<file path="config.mk">
export PLATFORM = ihp-sg13g2
export DESIGN_NAME = systolic_feed_ctrl_flat
export DESIGN_NICKNAME = d
export VERILOG_FILES = /design/src/rtl/systolic_feed_ctrl_pkg.sv /design/src/rtl/systolic_feed_ctrl_if.sv /design/src/rtl/systolic_feed_ctrl_lane_gen.sv /design/src/rtl/systolic_feed_ctrl.sv /design/src/flat_wrapper.sv
export SDC_FILE = /design/constraint.sdc
export NUM_CORES = 1
export LEC_CHECK = 0
export BUFFER_PORTS_ARGS = -buffer_cell sg13g2_buf_2
export CAP_MARGIN = 20
export CORE_UTILIZATION = 30
export CTS_CLUSTER_DIAMETER = 150
export CTS_CLUSTER_SIZE = 4
export DETAILED_ROUTE_END_ITERATION = 16
export PLACE_DENSITY = 0.58
export SLEW_MARGIN = 20
export SYNTH_ARGS = -nofsm -noshare
export SYNTH_HDL_FRONTEND = slang
export SYNTH_SLANG_ARGS = --single-unit
</file>
<file path="constraint.sdc">
create_clock -name clk -period 2.1 [get_ports clk]
set_input_delay 0.315 -clock clk [delete_from_list [all_inputs] [get_ports clk]]
set_output_delay 0.315 -clock clk [all_outputs]
set_load 0.03 [all_outputs]
</file>
<file path="src/rtl/systolic_feed_ctrl_pkg.sv">
// rtl/systolic_feed_ctrl_pkg.sv - shared types, defaults and helpers for the systolic feed sequencer
package systolic_pkg;

  typedef enum logic [1:0] {IDLE, FEED, DRAIN, DONE} state_t;

  localparam int DEF_N      = 2;
  localparam int DEF_ADDR_W = 4;
  // Wide enough for t up to K+N-2 with K up to 2^ADDR_W and the drain count
  localparam int CNT_W      = 8;

  // Lane i carries operand word (t - i) while 0 <= t - i < k
  function automatic logic lane_active(input logic [CNT_W-1:0] t, input int i, input int k);
    return (int'(t) >= i) && (int'(t) < i + k);
  endfunction

endpackage

</file>
<file path="src/rtl/systolic_feed_ctrl_if.sv">
// rtl/systolic_feed_ctrl_if.sv - start/status and RAM-read bundle between sequencer and array
interface systolic_feed_ctrl_if
  import systolic_pkg::*;
#(
  parameter int N      = DEF_N,
  parameter int ADDR_W = DEF_ADDR_W
);

  logic                start;
  logic                busy;
  logic                done;
  logic [N-1:0]        a_en;
  logic [N*ADDR_W-1:0] a_addr;
  logic [N-1:0]        b_en;
  logic [N*ADDR_W-1:0] b_addr;
  logic [N-1:0]        lane_vld;
  logic                pe_clr;
  logic                pe_en;

  // Sequencer side
  modport master (
    input  start,
    output busy, done, a_en, a_addr, b_en, b_addr, lane_vld, pe_clr, pe_en
  );

  // Requester / array side
  modport slave (
    output start,
    input  busy, done, a_en, a_addr, b_en, b_addr, lane_vld, pe_clr, pe_en
  );

endinterface

</file>
<file path="src/rtl/systolic_feed_ctrl_lane_gen.sv">
// rtl/systolic_feed_ctrl_lane_gen.sv - per-lane RAM enable and skewed read address
module feed_lane_gen
  import systolic_pkg::*;
#(
  parameter int LANE   = 0,
  parameter int K      = 3,
  parameter int ADDR_W = DEF_ADDR_W,
  parameter int BASE   = 0
) (
  input  logic              clk,
  input  logic              rst,
  input  logic              feed,
  input  logic [CNT_W-1:0]  t,
  output logic              en,
  output logic [ADDR_W-1:0] addr
);

  // Word offset within the lane; wraps modulo the RAM depth
  logic [ADDR_W-1:0] offs;
  assign offs = t[ADDR_W-1:0] - ADDR_W'(LANE);

  // Register en/addr for the upcoming cycle; address holds while the lane is idle
  always_ff @(posedge clk) begin
    if (rst) begin
      en   <= 1'b0;
      addr <= '0;
    end else if (feed && lane_active(t, LANE, K)) begin
      en   <= 1'b1;
      addr <= ADDR_W'(BASE) + offs;
    end else begin
      en   <= 1'b0;
    end
  end

endmodule

</file>
<file path="src/rtl/systolic_feed_ctrl.sv">
// rtl/systolic_feed_ctrl.sv - skewed operand feed sequencer for an NxN systolic array
module systolic_feed_ctrl
  import systolic_pkg::*;
#(
  parameter int N      = DEF_N,
  parameter int K      = 3,
  parameter int ADDR_W = DEF_ADDR_W,
  parameter int A_BASE = 0,
  parameter int B_BASE = 0
) (
  input  logic                  clk,
  input  logic                  rst,
  systolic_feed_ctrl_if.master  bus
);

  // Last feed step and last drain step (drain covers RAM latency plus PE skew)
  localparam logic [CNT_W-1:0] T_LAST = CNT_W'(K + N - 2);
  localparam logic [CNT_W-1:0] D_LAST = CNT_W'(2 * N - 1);

  state_t             state;
  logic [CNT_W-1:0]   t;
  logic [CNT_W-1:0]   d;
  logic               feed_nxt;
  logic [CNT_W-1:0]   t_nxt;
  logic [N-1:0]       a_en_w;
  logic [N-1:0]       b_en_w;
  logic [N*ADDR_W-1:0] a_addr_w;
  logic [N*ADDR_W-1:0] b_addr_w;

  // Lane generators register their outputs for the step the FSM is entering,
  // so en/addr line up with state and t in the same cycle.
  assign feed_nxt = (state == IDLE && bus.start) || (state == FEED && t != T_LAST);
  assign t_nxt    = (state == FEED) ? t + CNT_W'(1) : '0;

  for (genvar g = 0; g < N; g++) begin : g_lane
    feed_lane_gen #(.LANE(g), .K(K), .ADDR_W(ADDR_W), .BASE(A_BASE)) u_a (
      .clk  (clk),
      .rst  (rst),
      .feed (feed_nxt),
      .t    (t_nxt),
      .en   (a_en_w[g]),
      .addr (a_addr_w[g*ADDR_W +: ADDR_W])
    );
    feed_lane_gen #(.LANE(g), .K(K), .ADDR_W(ADDR_W), .BASE(B_BASE)) u_b (
      .clk  (clk),
      .rst  (rst),
      .feed (feed_nxt),
      .t    (t_nxt),
      .en   (b_en_w[g]),
      .addr (b_addr_w[g*ADDR_W +: ADDR_W])
    );
  end

  assign bus.a_en   = a_en_w;
  assign bus.b_en   = b_en_w;
  assign bus.a_addr = a_addr_w;
  assign bus.b_addr = b_addr_w;

  // Pass sequencing: IDLE -> FEED -> DRAIN -> DONE, with registered status outputs
  always_ff @(posedge clk) begin
    if (rst) begin
      state      <= IDLE;
      t          <= '0;
      d          <= '0;
      bus.busy   <= 1'b0;
      bus.done   <= 1'b0;
      bus.pe_clr <= 1'b0;
      bus.pe_en  <= 1'b0;
    end else begin
      bus.pe_clr <= 1'b0;
      bus.done   <= 1'b0;
      case (state)
        IDLE: begin
          if (bus.start) begin
            state      <= FEED;
            t          <= '0;
            bus.pe_clr <= 1'b1;
            bus.busy   <= 1'b1;
            bus.pe_en  <= 1'b1;
          end
        end
        FEED: begin
          if (t == T_LAST) begin
            state <= DRAIN;
            d     <= '0;
          end else begin
            t <= t + CNT_W'(1);
          end
        end
        DRAIN: begin
          if (d == D_LAST) begin
            state     <= DONE;
            bus.pe_en <= 1'b0;
            bus.done  <= 1'b1;
          end else begin
            d <= d + CNT_W'(1);
          end
        end
        DONE: begin
          state    <= IDLE;
          bus.busy <= 1'b0;
        end
        default: state <= IDLE;
      endcase
    end
  end

  // RAM read data appears one cycle after its enable
  always_ff @(posedge clk) begin
    if (rst) begin
      bus.lane_vld <= '0;
    end else begin
      bus.lane_vld <= a_en_w;
    end
  end

endmodule

</file>
<file path="src/flat_wrapper.sv">
// flat-port wrapper written by rule: the top's interface ports become plain ports
module systolic_feed_ctrl_flat import systolic_pkg::*;
#(
  parameter int N      = DEF_N,
  parameter int K      = 3,
  parameter int ADDR_W = DEF_ADDR_W,
  parameter int A_BASE = 0,
  parameter int B_BASE = 0
)
  (clk, rst, bus_start, bus_busy, bus_done, bus_a_en, bus_a_addr, bus_b_en, bus_b_addr, bus_lane_vld, bus_pe_clr, bus_pe_en);
  systolic_feed_ctrl_if #(.N(N), .ADDR_W(ADDR_W)) bus_i ();
  input  logic clk;
  input  logic rst;
  input wire logic [$bits(bus_i.start)-1:0] bus_start;
  output wire logic [$bits(bus_i.busy)-1:0] bus_busy;
  output wire logic [$bits(bus_i.done)-1:0] bus_done;
  output wire logic [$bits(bus_i.a_en)-1:0] bus_a_en;
  output wire logic [$bits(bus_i.a_addr)-1:0] bus_a_addr;
  output wire logic [$bits(bus_i.b_en)-1:0] bus_b_en;
  output wire logic [$bits(bus_i.b_addr)-1:0] bus_b_addr;
  output wire logic [$bits(bus_i.lane_vld)-1:0] bus_lane_vld;
  output wire logic [$bits(bus_i.pe_clr)-1:0] bus_pe_clr;
  output wire logic [$bits(bus_i.pe_en)-1:0] bus_pe_en;
  assign bus_i.start = bus_start;
  assign bus_busy = bus_i.busy;
  assign bus_done = bus_i.done;
  assign bus_a_en = bus_i.a_en;
  assign bus_a_addr = bus_i.a_addr;
  assign bus_b_en = bus_i.b_en;
  assign bus_b_addr = bus_i.b_addr;
  assign bus_lane_vld = bus_i.lane_vld;
  assign bus_pe_clr = bus_i.pe_clr;
  assign bus_pe_en = bus_i.pe_en;
  systolic_feed_ctrl #(.N(N), .K(K), .ADDR_W(ADDR_W), .A_BASE(A_BASE), .B_BASE(B_BASE)) u_core (.clk(clk), .rst(rst), .bus(bus_i));
endmodule
</file>
==> flow_summary.json, run 1 <==
{
  "drtPass1Iterations": 4,
  "drtIter0Drc": 102,
  "ys_seq_area_share_pct": 52.0,
  "internal-power_mw": 1.09,
  "die_area_sq_um": 19100,
  "netlist_top_cells_area": "dfrbpq_1 (52%), a21oi_1 (7.4%), o21ai_1 (4.2%), buf_1 (3.9%), nor2_1 (3.9%)",
  "synth-compound-area-share_pct": 12.4,
  "netlist.top_cell.by_area": "dfrbpq_1",
  "antenna_found_initial": 0,
  "hold_path_depth": 1,
  "finClkSkew_ns": 0.00608,
  "insertion_delay_ns": 0.22,
  "rows": 26,
  "grt_remaining_overflow": 0,
  "r2r_start": "u_core.t[4]$_SDFFE_PP0P_",
  "diodes": 0,
  "crit_path_start": "u_core.t[4]$_SDFFE_PP0P_",
  "finalCritPeriodShare_pct": 71.6,
  "final_nets": 259,
  "wl_metal2_mm": 2.56,
  "max_freq_mhz": 665,
  "cp-end-kind": "flop",
  "grt_max_degree": 9,
  "metal4WireLength_um": 46,
  "cts_buffer_depth": 2,
  "n_tap_cell": 0,
  "syn_area_per_cell_sq_um": 16.3,
  "power_switching_mw": 0.225,
  "hold_end": "u_core.g_lane[1].u_a.addr[2]$_SDFFE_PP0P_",
  "hold_start": "u_core.g_lane[1].u_a.addr[2]$_SDFFE_PP0P_",
  "synthMuxAreaShare_pct": 2.27,
  "syn_area_sq_um": 3200,
  "port_buffers": 28,
  "arrival_ns": 1.61,
  "area_growth_pct": 16.7,
  "seqPwrFrac_pct": 68.5,
  "power_frac_clock_pct": 24.8,
  "synthSimpleGateAreaFrac_pct": 24.5,
  "path_max_fanout": 8,
  "reg2reg_to": "u_core.g_lane[0].u_a.addr[0]$_SDFFE_PP0P_",
  "first_global_vias": 1446,
  "power_mw": 1.31,
  "worstPathRequired_ns": 2.21,
  "start_kind": "flop",
  "cts_tree": "done",
  "maxCapViolations": 0,
  "p_per_area_nw_per_um2": 351,
  "numClockSinks": 34,
  "hold_viol": 0,
  "ir_drop_uv": 3260,
  "postRouteAntennaNets": 0,
  "drc_errors": 0,
  "reg2regPathDepth": 6,
  "finalSetupViolCount": 0,
  "hpwl_mm": 3.78,
  "grt_usage_pct": 3.84,
  "synth_top_area_share_pct": 52.0,
  "yosys_most_used_dff": "dfrbpq_1",
  "netSwitchingFraction_pct": 17.1,
  "drv_fanout": 0,
  "gp_congestion": 0.470,
  "path_clk_slew_ns": 0.04,
  "synth.distinct_cells": 29,
  "ys_seq_elements": 34,
  "syn_inst": 197,
  "core_area_sq_um": 10100,
  "worst_slew_pin_slew_ns": 0.245,
  "tns_ns": 0,
  "post-cts-setup-buffer-count": 0,
  "final-max-slew-violation-count": 0,
  "leakage_nw": 406,
  "holdBufCountCts": 0,
  "rsz0062_at_grt": "false",
  "status": "finished clean",
  "start_util_pct": 31.7,
  "wl_per_cell_um": 18.9,
  "fp.dieW_um": 138,
  "viasPerCell": 5.32,
  "hp-class": "flop to flop",
  "synth-xor-area-share_pct": 0.906,
  "cts_root_buf": "buf_4",
  "num_vias": 1383,
  "numCtsBuffers": 9,
  "fin_crit_ns": 1.50,
  "drive_above_1_share_pct": 15.8,
  "r2r_setup_slack_ns": 0.60,
  "p_comb_share_pct": 6.7,
  "htreeDepth": 3,
  "cts_resized": 0,
  "yosysWarnings": 1,
  "die_height_um": 138,
  "wl_metal3_mm": 2.30,
  "slew_headroom_pct": 90.2,
  "routed_wl_mm": 4.90,
  "pin_count": 29,
  "grt_first_pass_wirelength_mm": 8.20,
  "path_class": "flop to flop",
  "synth_comb_area_leader": "simple AND/OR/NAND/NOR gates",
  "final_cell_mix": "dfrbpq_1 (34), tiehi (34), buf_2 (28)"
}
[through the flow]
step | worst slack (ns) | utilization [%] | instances | hold slack, ns | instance area (sq um)
6_report | 0.596 | 37.0 | 260 | 0.284 | 3740
5_1_grt | 0.451 | 37.0 | 260 | 0.279 | 3740
4_1_cts | 0.583 | 37.0 | 260 | 0.269 | 3740
3_5_place_dp | 0.607 | 35.4 | 245 | 0.279 | 3580
3_3_place_gp | 0.702 | 35.4 | 245 | 0.277 | 3580
2_1_floorplan | 0.889 | - | 230 | 0.263 | 3440
[kinds of logic after synthesis]
family / Yosys count
simple gates: 80
buf+inv: 33
flops: 34
compound gates: 43
xor+xnor: 2
other cells: 1
mux: 4
[sequential cells by signal, indices dropped and copies added (netlist names)]
| name | cells |
|---|---|
| u_core.state | 2 |
| u_core.d | 8 |
| u_core.g_lane.u_a.en | 2 |
| u_core.bus.pe_en | 1 |
| u_core.t | 8 |
| u_core.bus.lane_vld | 2 |
| u_core.bus.pe_clr | 1 |
| u_core.g_lane.u_a.addr | 8 |
| u_core.bus.busy | 1 |
| u_core.bus.done | 1 |
[worst max-delay path, stage by stage, from the launching register on]
cell,delay [ns]
dfrbpq_1,0.24
nor4_2,0.27
nand3_1,0.17
o21ai_1,0.22
buf_1,0.23
nor3_2,0.11
mux2_1,0.14
[final cells by class]
| class | instances | area [sq um] |
|---|---|---|
| Fill cell | 672 | 6360 |
| Sequential cell | 34 | 1670 |
| Multi-Input combinational cell | 129 | 1280 |
| Timing Repair Buffer | 38 | 327 |
| Tie cell | 34 | 247 |
| Clock buffer | 9 | 131 |
| Inverter | 10 | 54.4 |
| Clock inverter | 6 | 32.7 |
[worst max-delay path by stage]
stage	cells past startpoint	to	slack, ns
after global routing	6	u_core.g_lane[0].u_a.addr[2]$_SDFFE_PP0P_	0.45
after CTS	6	u_core.g_lane[0].u_a.addr[1]$_SDFFE_PP0P_	0.58
after floorplan	5	u_core.d[6]$_SDFFE_PP0P_	0.89
after global placement	6	u_core.g_lane[0].u_a.addr[1]$_SDFFE_PP0P_	0.70
final	6	u_core.g_lane[0].u_a.addr[0]$_SDFFE_PP0P_	0.60
after detailed placement	6	u_core.g_lane[0].u_a.addr[1]$_SDFFE_PP0P_	0.61
[power by group through the flow]
| stage | clock, mW | sequential [mW] | combinational (mW) |
|---|---|---|---|
| 2_1_floorplan | 0 | 0.918 | 0.0589 |
| 3_3_place_gp | 0 | 0.910 | 0.0886 |
| 3_5_place_dp | 0 | 0.910 | 0.0887 |
| 4_1_cts | 0.339 | 0.900 | 0.0889 |
| 5_1_grt | 0.370 | 0.900 | 0.0977 |
| 6_report | 0.326 | 0.900 | 0.0881 |
[synth_stat cells (all sizes together), types with 2 or more instances]
library cell  number
nand3b             4
nor2              17
or4                3
buf               23
nand4              6
nand3              4
mux2               4
inv               10
or3                3
nor4               2
nand2b             4
and4               2
a21o               2
o21ai             15
and3               2
xnor2              2
nand2              8
and2               6
nor2b              7
a21oi             26
dfrbpq            34
nor3              11
[routing by layer]
layer	GRT usage (%)	part of all wire, %	up-vias
Metal1	-	-	783
Metal2	9.04	52	592
Metal3	6.53	47	8
Metal4	0.0970	0.94	0
Metal5	0	0	-
Power figures use the tool's default switching activity.
==> inputs of run 2 (changes only) <==
clock period = 1.55 ns   (was 2.1 ns; I/O delays follow)
==> run 2 against run 1 <==
- largest cell class unchanged
- final area increased by 0.82%
- sequential cell count unchanged
- non-clock buffer count rose by 4
- via count up 2.5%
- critical path depth is 1 lower
- fmax is 18% higher
- total power rose by 36%
- die area is the same
- routed wire length up 4.8%
- sequential power grew 36%
- count of clock-buffer cells in the layout unchanged
- global-route usage increased by 0.12 points
==> flow_summary.json, run 2 (synthesis gave the netlist of run 1 again) <==
{
  "hold_viol": 0,
  "critPathSlowestCell": "nor4_2",
  "start_util_pct": 31.7,
  "cp_top_family": "simple AND/OR/NAND/NOR gates",
  "path_max_fanout": 5,
  "fin_util_pct": 37.3,
  "n_tap_cell": 0,
  "cts_resized": 0,
  "numClockSinks": 34,
  "drtPass1Iterations": 3,
  "status": "finished clean",
  "finClkSkew_ns": 0.00541,
  "final_cell_mix": "dfrbpq_1 (34), tiehi (34), buf_2 (29)",
  "area_growth_pct": 17.7,
  "worstPathRequired_ns": 1.66,
  "ir_drop_uv": 2350,
  "fp.dieW_um": 138,
  "path_clk_slew_ns": 0.04,
  "crit_path_start": "u_core.t[5]$_SDFFE_PP0P_",
  "r2r_start": "u_core.t[5]$_SDFFE_PP0P_",
  "hold_start": "rst",
  "grt_usage_pct": 3.96,
  "num_vias": 1418,
  "holdBufCountCts": 0,
  "core_area_sq_um": 10100,
  "hp-class": "input pin to flop",
  "first_global_vias": 1458,
  "insertion_delay_ns": 0.23,
  "cts_buffer_depth": 2,
  "maxCapViolations": 0,
  "drtIter0Drc": 70,
  "slew_headroom_pct": 90.6,
  "final_nets": 263,
  "path_cells": "nor4_2 -> nand4_1 -> a21o_1 -> nor3_2 -> mux2_1",
  "drc_errors": 0,
  "viasPerCell": 5.37,
  "reg.largest.list": "u_core.d: 8 flops, u_core.g_lane.u_a.addr: 8 flops, u_core.t: 8 flops",
  "hpwl_mm": 3.90,
  "cts_root_buf": "buf_4",
  "worst-path-buf-inv": 0,
  "nFillCells": 678,
  "rsz0062_at_grt": "false",
  "drive_above_1_share_pct": 15.9,
  "die_area_sq_um": 19100,
  "final-max-slew-violation-count": 0,
  "p_per_area_nw_per_um2": 473,
  "rows": 26,
  "regArea_sq_um": 1670,
  "leakage_nw": 402,
  "multi_input_area_sq_um": 1280,
  "max_stage_delay_ns": 0.25,
  "worst_slew_pin_slew_ns": 0.235,
  "pin_count": 29,
  "antenna_found_initial": 0,
  "post-cts-setup-buffer-count": 0,
  "fin_crit_ns": 1.28,
  "grt_first_pass_wirelength_mm": 8.39,
  "finalSetupViolCount": 0,
  "hold_slack_ns": 0.183,
  "path_class": "flop to flop",
  "port_buffers": 28,
  "tns_ns": 0,
  "postRouteAntennaNets": 0,
  "routed_wl_mm": 5.14,
  "htreeDepth": 3,
  "finalCritPeriodShare_pct": 82.5,
  "max_freq_mhz": 782,
  "grt_max_degree": 9,
  "grt_remaining_overflow": 0,
  "drv_fanout": 0,
  "wl_per_cell_um": 19.5,
  "diodes": 0,
  "die_height_um": 138,
  "numCtsBuffers": 9,
  "gp_congestion": 0.473,
  "arrival_ns": 1.39,
  "cts_tree": "done",
  "cp-end-kind": "flop",
  "start_kind": "flop"
}
## run 2: area by class of cell
type	count	share of cell area (%)
tie cells	34	6.54
repair buffers	42	9.48
clock inverters	6	0.866
clock buffers	9	3.46
flip-flops and latches	34	44.2
inverters	10	1.44
multi-input cells	129	34.0
## run 2: path summary, 6_finish.rpt
path / to / slack, ns / depth (start not counted)
setup / recovery: u_core.d[6]$_SDFFE_PP0P_ / 0.27 / 5
setup reg to reg: u_core.d[6]$_SDFFE_PP0P_ / 0.27 / 5
hold / removal: u_core.state[0]$_SDFFE_PP0P_ / 0.18 / 2
hold reg to reg: u_core.g_lane[1].u_a.addr[2]$_SDFFE_PP0P_ / 0.28 / 1
## run 2: per-stage QoR
stage | std cells | total power [mW] | cell area [sq um] | worst slack, ns
floorplan | 230 | 1.32 | 3440 | 0.339
global placement | 249 | 1.36 | 3610 | 0.260
detailed placement | 249 | 1.36 | 3610 | 0.286
CTS | 264 | 1.81 | 3770 | 0.271
global route | 264 | 1.86 | 3770 | 0.125
finish | 264 | 1.78 | 3770 | 0.271
## run 2: per-layer routing
metal	up-vias	global-route usage, %	wire, um
Metal1	786	-	-
Metal2	620	9.60	2700
Metal3	12	6.59	2390
Metal4	0	0	53
Metal5	-	0	0
## run 2: where the power goes
| group | switching (mW) | internal (mW) | total, mW |
|---|---|---|---|
| Clock | 0.217 | 0.224 | 0.441 |
| Sequential | 0.00968 | 1.21 | 1.22 |
| Combinational | 0.0800 | 0.0424 | 0.122 |
